--- src/rtl/ama_riscv_uart.sv ---
// Byte-wide 8N1 UART: store-side TX handshake, load-side RX handshake.
// TX and RX run as independent FSMs in the single core clock domain.
module ama_riscv_uart #(
   parameter int unsigned CLOCK_FREQ = 50_000_000,
   parameter int unsigned BAUD_RATE  = 115_200
) (
   input  logic       clk,
   input  logic       rst,
   input  logic [7:0] data_in,
   input  logic       data_in_valid,
   output logic       data_in_ready,
   output logic [7:0] data_out,
   output logic       data_out_valid,
   input  logic       data_out_ready,
   input  logic       serial_in,
   output logic       serial_out,
   output logic       rx_frame_err,
   output logic       rx_overrun
);

   localparam int unsigned SYMBOL_EDGE_TIME = CLOCK_FREQ / BAUD_RATE;
   localparam int unsigned SAMPLE_TIME      = SYMBOL_EDGE_TIME / 2;
   localparam int unsigned CW = (SYMBOL_EDGE_TIME > 2) ? $clog2(SYMBOL_EDGE_TIME) : 1;
   localparam logic [CW-1:0] CYC_LAST = CW'(SYMBOL_EDGE_TIME - 1);
   localparam logic [CW-1:0] CYC_MID  = CW'(SAMPLE_TIME - 1);

   typedef enum logic {TX_IDLE, TX_SEND} tx_state_t;
   typedef enum logic [1:0] {RX_IDLE, RX_START, RX_DATA, RX_STOP} rx_state_t;

   tx_state_t     tx_state, tx_state_nxt;
   logic [9:0]    tx_shift, tx_shift_nxt;
   logic [3:0]    tx_bit, tx_bit_nxt;
   logic [CW-1:0] tx_cyc, tx_cyc_nxt;
   logic          serial_out_nxt, data_in_ready_nxt;

   rx_state_t     rx_state, rx_state_nxt;
   logic [7:0]    rx_shift, rx_shift_nxt;
   logic [3:0]    rx_bit, rx_bit_nxt;
   logic [CW-1:0] rx_cyc, rx_cyc_nxt;
   logic          rx_m, rx_s;
   logic [7:0]    data_out_nxt;
   logic          data_out_valid_nxt, rx_frame_err_nxt, rx_overrun_nxt;

   // TX state register
   always_ff @(posedge clk) begin
      if (rst) begin
         tx_state      <= TX_IDLE;
         tx_shift      <= 10'h3ff;
         tx_bit        <= 4'd0;
         tx_cyc        <= '0;
         serial_out    <= 1'b1;
         data_in_ready <= 1'b1;
      end else begin
         tx_state      <= tx_state_nxt;
         tx_shift      <= tx_shift_nxt;
         tx_bit        <= tx_bit_nxt;
         tx_cyc        <= tx_cyc_nxt;
         serial_out    <= serial_out_nxt;
         data_in_ready <= data_in_ready_nxt;
      end
   end

   // TX next state; serial_out is registered so it tracks what shift[0] will be
   always_comb begin
      tx_state_nxt      = tx_state;
      tx_shift_nxt      = tx_shift;
      tx_bit_nxt        = tx_bit;
      tx_cyc_nxt        = tx_cyc;
      serial_out_nxt    = serial_out;
      data_in_ready_nxt = data_in_ready;
      case (tx_state)
         TX_IDLE: begin
            serial_out_nxt    = 1'b1;
            data_in_ready_nxt = 1'b1;
            if (data_in_valid && data_in_ready) begin
               tx_state_nxt      = TX_SEND;
               tx_shift_nxt      = {1'b1, data_in, 1'b0};
               tx_bit_nxt        = 4'd0;
               tx_cyc_nxt        = '0;
               serial_out_nxt    = 1'b0;
               data_in_ready_nxt = 1'b0;
            end
         end
         TX_SEND: begin
            if (tx_cyc == CYC_LAST) begin
               tx_cyc_nxt   = '0;
               tx_shift_nxt = {1'b1, tx_shift[9:1]};
               tx_bit_nxt   = tx_bit + 4'd1;
               if (tx_bit == 4'd9) begin
                  tx_state_nxt      = TX_IDLE;
                  serial_out_nxt    = 1'b1;
                  data_in_ready_nxt = 1'b1;
               end else begin
                  serial_out_nxt = tx_shift[1];
               end
            end else begin
               tx_cyc_nxt = tx_cyc + CW'(1);
            end
         end
         default: tx_state_nxt = TX_IDLE;
      endcase
   end

   // RX line synchronizer and state register
   always_ff @(posedge clk) begin
      if (rst) begin
         rx_m           <= 1'b1;
         rx_s           <= 1'b1;
         rx_state       <= RX_IDLE;
         rx_shift       <= 8'h00;
         rx_bit         <= 4'd0;
         rx_cyc         <= '0;
         data_out       <= 8'h00;
         data_out_valid <= 1'b0;
         rx_frame_err   <= 1'b0;
         rx_overrun     <= 1'b0;
      end else begin
         rx_m           <= serial_in;
         rx_s           <= rx_m;
         rx_state       <= rx_state_nxt;
         rx_shift       <= rx_shift_nxt;
         rx_bit         <= rx_bit_nxt;
         rx_cyc         <= rx_cyc_nxt;
         data_out       <= data_out_nxt;
         data_out_valid <= data_out_valid_nxt;
         rx_frame_err   <= rx_frame_err_nxt;
         rx_overrun     <= rx_overrun_nxt;
      end
   end

   // RX next state; a completed byte takes priority over a same-cycle consume
   always_comb begin
      rx_state_nxt       = rx_state;
      rx_shift_nxt       = rx_shift;
      rx_bit_nxt         = rx_bit;
      rx_cyc_nxt         = rx_cyc;
      data_out_nxt       = data_out;
      data_out_valid_nxt = data_out_valid && !data_out_ready;
      rx_frame_err_nxt   = 1'b0;
      rx_overrun_nxt     = 1'b0;
      case (rx_state)
         RX_IDLE: begin
            if (!rx_s) begin
               rx_state_nxt = RX_START;
               rx_cyc_nxt   = '0;
            end
         end
         RX_START: begin
            if (rx_cyc == CYC_MID) begin
               rx_cyc_nxt   = '0;
               rx_bit_nxt   = 4'd0;
               rx_state_nxt = rx_s ? RX_IDLE : RX_DATA;
            end else begin
               rx_cyc_nxt = rx_cyc + CW'(1);
            end
         end
         RX_DATA: begin
            if (rx_cyc == CYC_LAST) begin
               rx_cyc_nxt   = '0;
               rx_shift_nxt = {rx_s, rx_shift[7:1]};
               rx_bit_nxt   = rx_bit + 4'd1;
               if (rx_bit == 4'd7) rx_state_nxt = RX_STOP;
            end else begin
               rx_cyc_nxt = rx_cyc + CW'(1);
            end
         end
         RX_STOP: begin
            if (rx_cyc == CYC_LAST) begin
               rx_cyc_nxt   = '0;
               rx_state_nxt = RX_IDLE;
               if (rx_s) begin
                  data_out_nxt       = rx_shift;
                  data_out_valid_nxt = 1'b1;
                  rx_overrun_nxt     = data_out_valid && !data_out_ready;
               end else begin
                  rx_frame_err_nxt = 1'b1;
               end
            end else begin
               rx_cyc_nxt = rx_cyc + CW'(1);
            end
         end
         default: rx_state_nxt = RX_IDLE;
      endcase
   end

endmodule

--- config.mk ---
export PLATFORM = asap7
export DESIGN_NAME = ama_riscv_uart
export DESIGN_NICKNAME = d
export VERILOG_FILES = /design/src/rtl/ama_riscv_uart.sv
export SDC_FILE = /design/constraint.sdc
export NUM_CORES = 1
export LEC_CHECK = 0
export BUFFER_PORTS_ARGS = -buffer_cell BUFx2_ASAP7_75t_R
export CAP_MARGIN = 25
export CORE_MARGIN = 1.5
export CORE_UTILIZATION = 54
export CORNER = BC
export CTS_CLUSTER_SIZE = 30
export DETAILED_ROUTE_END_ITERATION = 6
export PLACE_DENSITY = 0.75
export SLEW_MARGIN = 40
export SYNTH_ARGS = -nofsm -noshare
export SYNTH_HDL_FRONTEND = slang
export SYNTH_SLANG_ARGS = --single-unit
--- constraint.sdc ---
# times in ps, capacitances in fF
create_clock -name clk -period 200 [get_ports clk]
set_clock_uncertainty 10 [all_clocks]
set_input_delay 40 -clock clk [delete_from_list [all_inputs] [get_ports clk]]
set_output_delay 40 -clock clk [all_outputs]
set_load 1 [all_outputs]
# --- Word-level counts from Yosys, hierarchy flattened ---
# Cells that the tools add are included.
totals:
  latchBits: 0
  output_inout_bits: 13
  ff_bits: 62
  rom_bits: 0
  elab_cells: 92
  inputBits: 13
  mem_bits_rw: 0
  mem_count: 0
op_classes:
  div_mod_pow: 0
  add_sub_neg: 4
  multipliers: 0
  magnitude_cmp: 0
  shift: 0
  n_bitwise: 4
  reduce_logical: 14
  mux: 38
  eq_ne: 16
op_table:
  columns: ["cell", "n"]
  rows:
  - ["9-bit 2-to-1 mux", 5]
  - ["9-bit case mux with 3 select lines", 1]
  - ["10-bit 2-to-1 mux", 2]
  - ["10-bit case mux with 2 select lines", 1]
  - ["9-bit by 1-bit adder with 9-bit output, second input constant", 2]
  - ["9-bit == test, second input constant", 2]
  - ["9-bit case mux with 2 select lines", 1]
  - ["4-bit 2-to-1 mux", 4]
  - ["4-bit case mux with 2 select lines", 2]
  - ["1-bit 2-to-1 mux", 12]
  - ["2-bit 2-to-1 mux", 6]
  - ["2-bit inequality test, second input constant", 6]
  - ["9-bit by 8-bit == test with 1-bit output, second input constant", 1]
  - ["4-bit by 1-bit adder with 4-bit output, second input constant", 2]
  - ["2-bit case mux with 4 select lines", 1]
  - ["1-bit case mux with 2 select lines", 3]
  - ["2-bit AND reduction", 3]
  - ["3-bit AND reduction", 2]
  - ["5-bit AND reduction", 1]
  - ["2-bit == test, second input constant", 2]
  - ["4-bit by 3-bit == test with 1-bit output, second input constant", 1]
  - ["4-bit == test, second input constant", 1]
  - ["2-bit by 1-bit inequality test with 1-bit output, second input constant", 2]
  - ["1-bit NOT", 4]
  - ["other kinds (8)", 9]

# --- Logic depth before layout (Yosys ltp) ---
# Gate-level depths: netlist of the first run.
logic_depth:
  depth_word: 5
  depth_mapped: 8
  mapped_depth_nobuf: 5

# --- Worst setup path after synthesis of the first run ---
# Ideal clock, no wire load.
synth_timing:
  path_type: "register to register"
  startpoint: "register tx_cyc[1]"
  endpoint: "register tx_bit[0]"
  period_less_slack_ps: 217.2
  t_required_ps: 175.0
  path_stages_with_launch: 7
  path_slack_ps: -17.2
  setup_time_ps: 15.0
  n_path_buf: 1
  arrival_ps: 192.2
  path_cell_list: "DFFHQNx1 INVx1 OR4x1 OA33x2 BUFx2 XNOR2x2 AND2x2"
synth_via:
  elab_chain_len: 3
synth_rtl:
  columns: ["item", "line_no", "source"]
  rows:
  - ["start, declared", "33", "logic [CW-1:0] tx_cyc, tx_cyc_nxt;"]
  - ["start signal, assigned", "57", "tx_cyc <= tx_cyc_nxt;"]
  - ["9-bit == test", "85", "if (tx_cyc == CYC_LAST) begin"]
  - ["2-bit by 1-bit inequality test with 1-bit output (no source line)", null, null]
  - ["2-bit AND reduction (no source line)", null, null]
  - ["end signal, assigned", "56", "tx_bit <= tx_bit_nxt;"]
  - ["end, declared", "32", "logic [3:0] tx_bit, tx_bit_nxt;"]
# No other way between the ends.
# A chain may end at the register's enable or synchronous reset.

# --- Final worst setup path of the first run ---
layout_timing:
  startpoint: "register rx_cyc[5]"
  endpoint: "register rx_shift[1]"
layout_via:
  elab_chain_len: 2
layout_rtl:
  columns: ["item", "line_no", "source"]
  rows:
  - ["start, declared", "39", "logic [CW-1:0] rx_cyc, rx_cyc_nxt;"]
  - ["start signal, assigned", "123", "rx_cyc <= rx_cyc_nxt;"]
  - ["9-bit == test", "158", "if (rx_cyc == CYC_LAST) begin"]
  - ["2-bit AND reduction (no source line)", null, null]
  - ["end signal, assigned", "121", "rx_shift <= rx_shift_nxt;"]
  - ["end, declared", "37", "logic [7:0] rx_shift, rx_shift_nxt;"]
# No other way between the ends.

==> tab_implementation.tex, run 1 <==
\begin{tabular}{lr}
\hline
Metric & Value \\
\hline
\multicolumn{2}{l}{\textbf{Min path}} \\
\quad Classification of the worst-slack hold path & primary input to flip-flop \\
\multicolumn{2}{l}{\textbf{Finish}} \\
\quad Multi-input logic area & around 23 um2 \\
\quad Fin util & 66.63\% \\
\quad Diodes inserted & 0 \\
\quad Layout Cells excl Fill & $\sim$470 \\
\quad Layout Nets & between 400 and 500 \\
\quad Layout fillers & between 400 and 500 \\
\quad Most common cell after layout, fill and taps aside & DFFHQNx1\_ASAP7\_75t\_R \\
\quad Most frequent cells in the layout & DFFHQNx1\_ASAP7\_75t\_R (57), INVx1\_ASAP7\_75t\_R (43), NAND2x1\_ASAP7\_75t\_R (37) \\
\quad Layout overhead on the synthesized area & 18.73\% \\
\quad Fraction of final layout cells sized beyond drive strength 1 & around a third \\
\quad Sequential cell area & about 18 um2 \\
\multicolumn{2}{l}{\textbf{Placed design}} \\
\quad Post-place setup slack & -1.210 ps \\
\quad DP HPWL & between 500 and 600 um \\
\quad Port bufs & 25 \\
\quad Placer Congestion & 0.5885 \\
\quad Number of cells after detailed placement & 452 \\
\multicolumn{2}{l}{\textbf{Synthesis}} \\
\quad Area share of xor/xnor cells in the synthesized design & under 10\% \\
\quad Netlist cell types & 33 \\
\quad Arithmetic-cell share of the synthesized area counting full adders, half adders and majority gates & 0\% \\
\quad Syn Area/Cell & 0.1260 um2 \\
\quad Post-synthesis register bit count & 60 \\
\quad Cell Area, Synth & about 43 um2 \\
\quad YS warnings & 1 \\
\quad Net Count, Synth & roughly 360 \\
\quad Portion of the post-synthesis area used by sequential elements & between 40\% and 50\% \\
\quad Largest family of logic cells by synthesized area & simple AND/OR/NAND/NOR gates \\
\quad Share of synthesized flip-flops with an asynchronous set or reset & 0\% \\
\quad Post-synthesis compound-gate area fraction & 18.12\% \\
\quad Number of instances in the synthesized netlist & 343 \\
\quad Area fraction in and, or, nand and nor cells after synthesis & a little under a third \\
\quad Dominant synthesized flop cell & DFFHQNx1\_ASAP7\_75t\_R \\
\multicolumn{2}{l}{\textbf{Clock tree}} \\
\quad Root buf cell & BUFx2\_ASAP7\_75t\_R \\
\quad CTS Sinks & 60 \\
\quad Number of buffers created by CTS & 9 \\
\quad TritonCTS clock tree & done \\
\quad Clock transition at the registers of the reported paths & $\sim$26 ps \\
\quad Count of cells resized by post-cts repair & 0 \\
\quad Worst skew pair latency & 47 ps \\
\quad \# H-tree levels & 3 \\
\quad Buffers from clock root to sink, at most & 2 \\
\multicolumn{2}{l}{\textbf{Routing}} \\
\quad DR vias & $\sim$3200 \\
\quad Drt total wl & $\sim$750 um \\
\quad Routed via count divided by cell count & approximately 6.7 \\
\quad Number of antenna-violating nets in the routed design & 0 \\
\quad Drt pass-1 iters & 4 \\
\quad Number of DRC markers in iteration 0 & 158 \\
\quad Wirelength per Cell & roughly 1.6 um \\
\quad Residual DRC count & 0 \\
\multicolumn{2}{l}{\textbf{Floorplanning}} \\
\quad I/O pin count & 26 \\
\quad Die Y & approximately 12 um \\
\quad Die Footprint & between 100 and 150 um2 \\
\quad Standard-cell row count & 32 \\
\quad Effective utilization at floorplan & 56.12\% \\
\quad Area inside the core boundary & approximately 77 um2 \\
\quad Overall die width & around 12 um \\
\multicolumn{2}{l}{\textbf{Status}} \\
\quad Outcome & finished, final reports clean \\
\multicolumn{2}{l}{\textbf{Power and ir drop}} \\
\quad Power density normalized to cell area & 19980 nW/um2 \\
\quad Largest vdd supply drop & just under 6000 uV \\
\quad P\_leak & roughly 0.035 uW \\
\quad Total design power & $\sim$1000 uW \\
\multicolumn{2}{l}{\textbf{Run}} \\
\quad \# Max-Cap Violations & 0 \\
\multicolumn{2}{l}{\textbf{Worst setup path}} \\
\quad Crit-path max FO & 7 \\
\quad CP Launch Type & flip-flop \\
\quad Setup Crit Path Kind & flip-flop to flip-flop \\
\quad Critical path arrival & about 230 ps \\
\quad Worst setup EP type & flip-flop \\
\quad Req. time, crit path & $\sim$240 ps \\
\multicolumn{2}{l}{\textbf{Global routing}} \\
\quad First-pass GRT wire length & 1256 um \\
\quad Pin count of the biggest net entering global routing & 25 \\
\quad Via count of the first global-routing pass & $\sim$3000 \\
\quad Remaining Overflow, GRT & 0 \\
\quad Overall Global Routing Usage & under 10\% \\
\multicolumn{2}{l}{\textbf{STA}} \\
\quad Slew Limit Fails & 0 \\
\quad Final setup violation count & 0 \\
\quad Minimum period implied by the final worst setup slack & around 190 ps \\
\quad Post-route setup slack & 6.533 ps \\
\quad Tightest Pin Transition & $\sim$52 ps \\
\quad Maximum frequency from static timing analysis & between 5000 and 6000 MHz \\
\quad Final hold violation count & 0 \\
\quad Period utilisation layout & between 90\% and 100\% \\
\quad Setup repair after global routing missed its margin & yes \\
\quad Worst slew margin relative to its limit & a little over four fifths \\
\hline
\end{tabular}
==> kinds of logic after synthesis <==
logic type	after synthesis
AO/OA/AOI/OAI	70
XOR/XNOR	6
buffers and inverters	58
flip-flops	60
AND/OR/NAND/NOR	149
==> Yosys cell counts, drive strengths merged, types with 3 or more instances <==
cell type	number	area share (%)
DFFHQN	60	40
AO21	24	4.9
BUF	15	3.1
OR2	14	2.9
INV	43	4.4
OAI21	7	1.9
NAND2	37	7.5
AOI21	3	0.81
AND2	9	1.8
OA211	19	5.1
AND3	19	3.8
XOR2	4	1.5
OR5	7	1.9
OR3	29	6.0
AND4	4	0.94
OA21	7	1.7
OR4	9	2.1
NOR2	19	4.0
==> metrics by stage <==
stage	instance area, um2	TNS [ps]	hold WS (ps)
floorplan	43.38	-172.2	20.38
global placement	48.90	0	21.05
detailed placement	48.90	-2.213	21.04
CTS	51.03	0	5.701
global route	51.29	0	4.368
finish	51.29	0	6.188
==> layer usage <==
metal	vias up	wire length, um	part of all wire [%]	track usage (%)
M1	1300	-	-	-
M2	1671	306	41	15.54
M3	152	359	48	12.93
M4	31	57	7.6	2.318
M5	0	23	3.1	2.417
M6	0	0	0	0
M7	-	0	0	0
==> registers in the layout, indices dropped and copies added (netlist names) <==
signal	cells
data_in_ready	1
data_out	8
rx_shift	8
tx_bit	4
rx_bit	4
rx_s	1
rx_state	2
rx_frame_err	1
tx_shift	8
rx_m	1
serial_out	1
rx_overrun	1
tx_state	1
rx_cyc	9
tx_cyc	9
data_out_valid	1
==> worst max-delay path, cell delays in order (launching register included) <==
cell	delay, ps
DFFHQNx2_ASAP7_75t_R	48
OR5x1_ASAP7_75t_R	36
OR3x1_ASAP7_75t_R	27
BUFx3_ASAP7_75t_R	17
NOR2x1_ASAP7_75t_R	20
NAND2x1_ASAP7_75t_R	8
OA211x2_ASAP7_75t_R	26
==> repair_timing <==
action	CTS	global route
hold buffers	2	0
endpoints found under the setup margin	0	14
setup buffers	0	2
endpoints found under the hold margin	2	0
==> worst paths after layout <==
kind	start	to	slack, ps	depth (start not counted)
max	rx_cyc[5]	rx_shift[1]	7	6
max reg2reg	rx_cyc[5]	rx_shift[1]	7	6
min	data_in[7]	tx_shift[8]	6	4
min reg2reg	rx_m	rx_s	18	1
==> power by group <==
group	internal (uW)	leakage, uW	total (uW)	switching [uW]
Sequential	468	0.00963	481	12.6
Clock	211	0.00165	411	200
Combinational	69.0	0.0239	133	63.9
Total	748	0.0352	1020	276
==> final cells by class <==
| type | instances | area share [%] |
|---|---|---|
| Clock inverter | 5 | 0.8812 |
| Timing Repair Buffer | 64 | 10.60 |
| Multi-Input combinational cell | 226 | 44.03 |
| Tap cell | 64 | 3.638 |
| Inverter | 43 | 3.667 |
| Sequential cell | 60 | 34.20 |
| Clock buffer | 11 | 2.985 |
(Power assumes the default switching activity.)
==> run 2, diff against run 1 <==
- ABC_AREA: unset -> 1
- CORE_UTILIZATION: 54 -> 55
==> run 2 against run 1 <==
Net effect: clock power grew 37%; largest cell class unchanged; highest routed layer unchanged; sequential power increased by 8.9%; critical endpoint is now rx_state[0]; register-to-register slack better by 3 ps; synthesized cell count increased by 20%; final area is 15% higher; combinational power grew to 2.8 times the previous value; largest power group is now clock; critical path depth is 1 higher; sequential share of layout area down 4.6 points.
==> tab_implementation.tex, run 2 <==
\begin{tabular}{lr}
\hline
Metric & Value \\
\hline
\multicolumn{2}{l}{\textbf{Status}} \\
\quad Outcome & finished, final reports clean \\
\multicolumn{2}{l}{\textbf{Synthesis}} \\
\quad Share of synthesized flip-flops with an asynchronous set or reset & 0\% \\
\quad Post-synthesis register bit count & 60 \\
\quad YS warnings & 1 \\
\quad Net Count, Synth & between 400 and 500 \\
\quad Number of instances in the synthesized netlist & between 400 and 500 \\
\quad Dominant synthesized flop cell & DFFHQNx1\_ASAP7\_75t\_R \\
\quad Netlist cell types & 34 \\
\quad Cell Area, Synth & 51.98 um2 \\
\quad Top-count cell post-synth & DFFHQNx1\_ASAP7\_75t\_R \\
\quad Syn Area/Cell & between 0.1 and 0.15 um2 \\
\quad Top cells by area, synth & DFFHQNx1\_ASAP7\_75t\_R (34\%), NOR2x1\_ASAP7\_75t\_R (8.4\%), NAND2x1\_ASAP7\_75t\_R (7.2\%), AO21x1\_ASAP7\_75t\_R (6.4\%), AOI21x1\_ASAP7\_75t\_R (6.3\%) \\
\quad Portion of the post-synthesis area used by sequential elements & approximately 34\% \\
\quad Area share of the largest cell type after synthesis & 33.66\% \\
\quad Area leader, netlist & DFFHQNx1\_ASAP7\_75t\_R \\
\quad Cell types with the highest counts after synthesis & DFFHQNx1\_ASAP7\_75t\_R (60), NOR2x1\_ASAP7\_75t\_R (50), INVx1\_ASAP7\_75t\_R (43), NAND2x1\_ASAP7\_75t\_R (43), AO21x1\_ASAP7\_75t\_R (38) \\
\multicolumn{2}{l}{\textbf{Floorplanning}} \\
\quad Area inside the core boundary & a little over 90 um2 \\
\quad Standard-cell row count & 35 \\
\quad Effective utilization at floorplan & 56.90\% \\
\quad Die Y & roughly 13 um \\
\quad I/O pin count & 26 \\
\quad Die Footprint & around 160 um2 \\
\quad Overall die width & 12.72 um \\
\multicolumn{2}{l}{\textbf{Global routing}} \\
\quad Via count of the first global-routing pass & 3251 \\
\quad Overall Global Routing Usage & under 10\% \\
\quad First-pass GRT wire length & approximately 1400 um \\
\quad Pin count of the biggest net entering global routing & 33 \\
\quad Remaining Overflow, GRT & 0 \\
\multicolumn{2}{l}{\textbf{Worst setup path}} \\
\quad Reg2reg setup slack & 9 ps \\
\quad Slowest cell on the critical path & DFFHQNx1\_ASAP7\_75t\_R \\
\quad Top cell by count, worst path & NAND2x1\_ASAP7\_75t\_R \\
\quad Critical path arrival & $\sim$220 ps \\
\quad Crit-path max FO & 6 \\
\quad Worst setup EP type & flip-flop \\
\quad CP Cell Sequence & NOR2x1 > AND2x2 > NAND2x1 > NAND2x1 > INVx1 > OAI21x1 > AOI21x1 \\
\quad CP Launch Type & flip-flop \\
\quad Family with the most delay on the worst path & simple AND/OR/NAND/NOR gates \\
\quad RR Endpoint & rx\_state[0] \\
\quad Setup Crit Path Kind & flip-flop to flip-flop \\
\quad Crit path largest cell delay & about 56 ps \\
\quad Bufs and invs on worst path & 1 \\
\quad FF-to-FF path depth & 7 \\
\quad Req. time, crit path & roughly 230 ps \\
\quad Launch instance of the worst register-to-register path & rx\_cyc[6] \\
\multicolumn{2}{l}{\textbf{Power and ir drop}} \\
\quad Logic pwr share & 25.5\% \\
\quad Net switching share of the total power & 31.37\% \\
\quad Flop pwr share & a little over a third \\
\quad Largest vdd supply drop & between 9000 and 10000 uV \\
\quad Clock network fraction of total power & 38.6\% \\
\quad P\_leak & 0.03802 uW \\
\quad Internal & 1001 uW \\
\quad Power dissipated by switching net loads & about 460 uW \\
\quad Power density normalized to cell area & about 25000 nW/um2 \\
\multicolumn{2}{l}{\textbf{STA}} \\
\quad Fin Setup TNS & 0 ps \\
\quad Setup repair after global routing missed its margin & no \\
\quad Tightest Pin Transition & around 64 ps \\
\quad Worst slew margin relative to its limit & between 80\% and 90\% \\
\quad Maximum frequency from static timing analysis & roughly 5200 MHz \\
\quad Period utilisation layout & a little over nine tenths \\
\quad Minimum period implied by the final worst setup slack & about 190 ps \\
\quad Final setup violation count & 0 \\
\quad Final hold violation count & 0 \\
\quad Slew Limit Fails & 0 \\
\quad Post-route setup slack & roughly 9.2 ps \\
\multicolumn{2}{l}{\textbf{Routing}} \\
\quad Drt pass-1 iters & 4 \\
\quad Number of DRC markers in iteration 0 & 35 \\
\quad Wirelength per Cell & between 1.5 and 2 um \\
\quad DR vias & $\sim$3200 \\
\quad Max layer used & M5 \\
\quad M4 wire length & roughly 47 um \\
\quad Residual DRC count & 0 \\
\quad M2 Wirelength & around 330 um \\
\quad M3 wire length & between 400 and 500 um \\
\quad Number of antenna-violating nets in the routed design & 0 \\
\quad Drt total wl & 800 um \\
\quad Routed via count divided by cell count & 6.144 \\
\multicolumn{2}{l}{\textbf{Placed design}} \\
\quad Post-place setup slack & between 10 and 15 ps \\
\quad Placer Congestion & 0.5125 \\
\quad DP HPWL & $\sim$600 um \\
\quad Port bufs & 25 \\
\multicolumn{2}{l}{\textbf{Finish}} \\
\quad Layout fillers & about 490 \\
\quad Most common cell after layout, fill and taps aside & DFFHQNx1\_ASAP7\_75t\_R \\
\quad Layout overhead on the synthesized area & 13.80\% \\
\quad Fraction of final layout cells sized beyond drive strength 1 & a little under a third \\
\quad Most frequent cells in the layout & DFFHQNx1\_ASAP7\_75t\_R (58), NOR2x1\_ASAP7\_75t\_R (50), INVx1\_ASAP7\_75t\_R (43), NAND2x1\_ASAP7\_75t\_R (43), AO21x1\_ASAP7\_75t\_R (38) \\
\quad Layout Nets & 465 \\
\quad Multi-input logic area & $\sim$30 um2 \\
\quad Sequential cell area & 17.53 um2 \\
\quad Diodes inserted & 0 \\
\quad Largest registers & rx\_cyc x9, tx\_cyc x9 \\
\multicolumn{2}{l}{\textbf{Clock tree}} \\
\quad Number of buffers created by CTS & 9 \\
\quad Root buf cell & BUFx2\_ASAP7\_75t\_R \\
\quad Buffers from clock root to sink, at most & 2 \\
\quad Worst skew pair latency & 47 ps \\
\quad CTS Sinks & 60 \\
\quad Clock transition at the registers of the reported paths & around 26 ps \\
\quad TritonCTS clock tree & done \\
\quad \# H-tree levels & 3 \\
\quad Number of setup buffers added after CTS & 0 \\
\multicolumn{2}{l}{\textbf{Min path}} \\
\quad Worst Hold Depth & 4 \\
\quad Startpoint of the worst hold path & data\_in[7] \\
\quad WHS Endpoint & tx\_shift[8] \\
\quad Classification of the worst-slack hold path & primary input to flip-flop \\
\multicolumn{2}{l}{\textbf{Run}} \\
\quad \# Max-Cap Violations & 0 \\
\hline
\end{tabular}
run 2: cell count changes in the layout (fill, tap and decap cells not counted), sizes merged, moves of 8 or more:
cell | previous run | this run
NOR2 | 20 | 54
OR3 | 29 | 2
AOI21 | 3 | 28
NAND2 | 37 | 59
OA211 | 19 | 1
AO21 | 24 | 39
OR2 | 14 | 1
BUF | 75 | 63
NAND3 | 2 | 14
AND2 | 9 | 18
INV | 48 | 56
run 2: worst max-delay path by stage:
stage          depth (start not counted)       from  slack, ps          end
3_5_place_dp                           7  tx_cyc[4]         11    tx_cyc[1]
6_report                               7  rx_cyc[6]          9  rx_state[0]
3_3_place_gp                           7  rx_cyc[2]         13  rx_state[0]
2_1_floorplan                          7  rx_cyc[4]         13  rx_state[1]
4_1_cts                                7  rx_cyc[2]          6    rx_cyc[1]
5_1_grt                                8  rx_cyc[4]        0.8    rx_cyc[1]
run 2: tightest hold or removal path, cell delays in order:
cell and delay, ps:
BUFx2_ASAP7_75t_R 11, NOR2x1_ASAP7_75t_R 7, AO21x1_ASAP7_75t_R 10, NAND2x1_ASAP7_75t_R 5
run 2: stage by stage:
step | instance area [um2] | std cells | total power, uW | hold slack (ps) | util, %
6_report | 59.15 | 527 | 1458 | 3.504 | 64.76
5_1_grt | 59.15 | 527 | 1501 | 0.8581 | 64.76
3_5_place_dp | 56.19 | 510 | 916.6 | 20.85 | 61.52
3_3_place_gp | 56.19 | 510 | 915.1 | 20.76 | 61.52
2_1_floorplan | 51.98 | 410 | 881.0 | 20.38 | -
4_1_cts | 59.12 | 527 | 1469 | 1.976 | 64.72
run 2: layout make-up:
cell class	count	share of cell area [%]
Clock buffer	14	4.461
Clock inverter	2	0.3697
Inverter	54	4.486
Multi-Input combinational cell	278	50.80
Sequential cell	60	29.63
Tap cell	70	3.451
Timing Repair Buffer	49	6.803
run 2: cells by family after synthesis:
family | count (synthesis) | synth area share, %
AO/OA/AOI/OAI | 86 | 16.89
XOR/XNOR | 9 | 2.833
AND/OR/NAND/NOR | 183 | 38.09
buffers and inverters | 72 | 8.527
flip-flops | 60 | 33.66
run 2: what timing repair did:
action	4_1_cts	5_1_grt
hold buffers	1	0
endpoints found under the setup margin	0	2
resized for setup	0	2
hold endpoints to repair	1	0
run 2: routing by layer:
| metal | vias to the layer above | global-route usage (%) |
|---|---|---|
| M6 | 0 | 0 |
| M3 | 88 | 13.37 |
| M7 | - | 0 |
| M5 | 0 | 1.775 |
| M1 | 1389 | - |
| M2 | 1740 | 14.04 |
| M4 | 21 | 2.163 |
run 2: power by group through the flow:
| stage | combinational (uW) | sequential [uW] | clock, uW |
|---|---|---|---|
| 2_1_floorplan | 347 | 534 | 0 |
| 3_3_place_gp | 372 | 543 | 0 |
| 3_5_place_dp | 374 | 543 | 0 |
| 4_1_cts | 375 | 525 | 569 |
| 5_1_grt | 390 | 527 | 583 |
| 6_report | 372 | 524 | 562 |
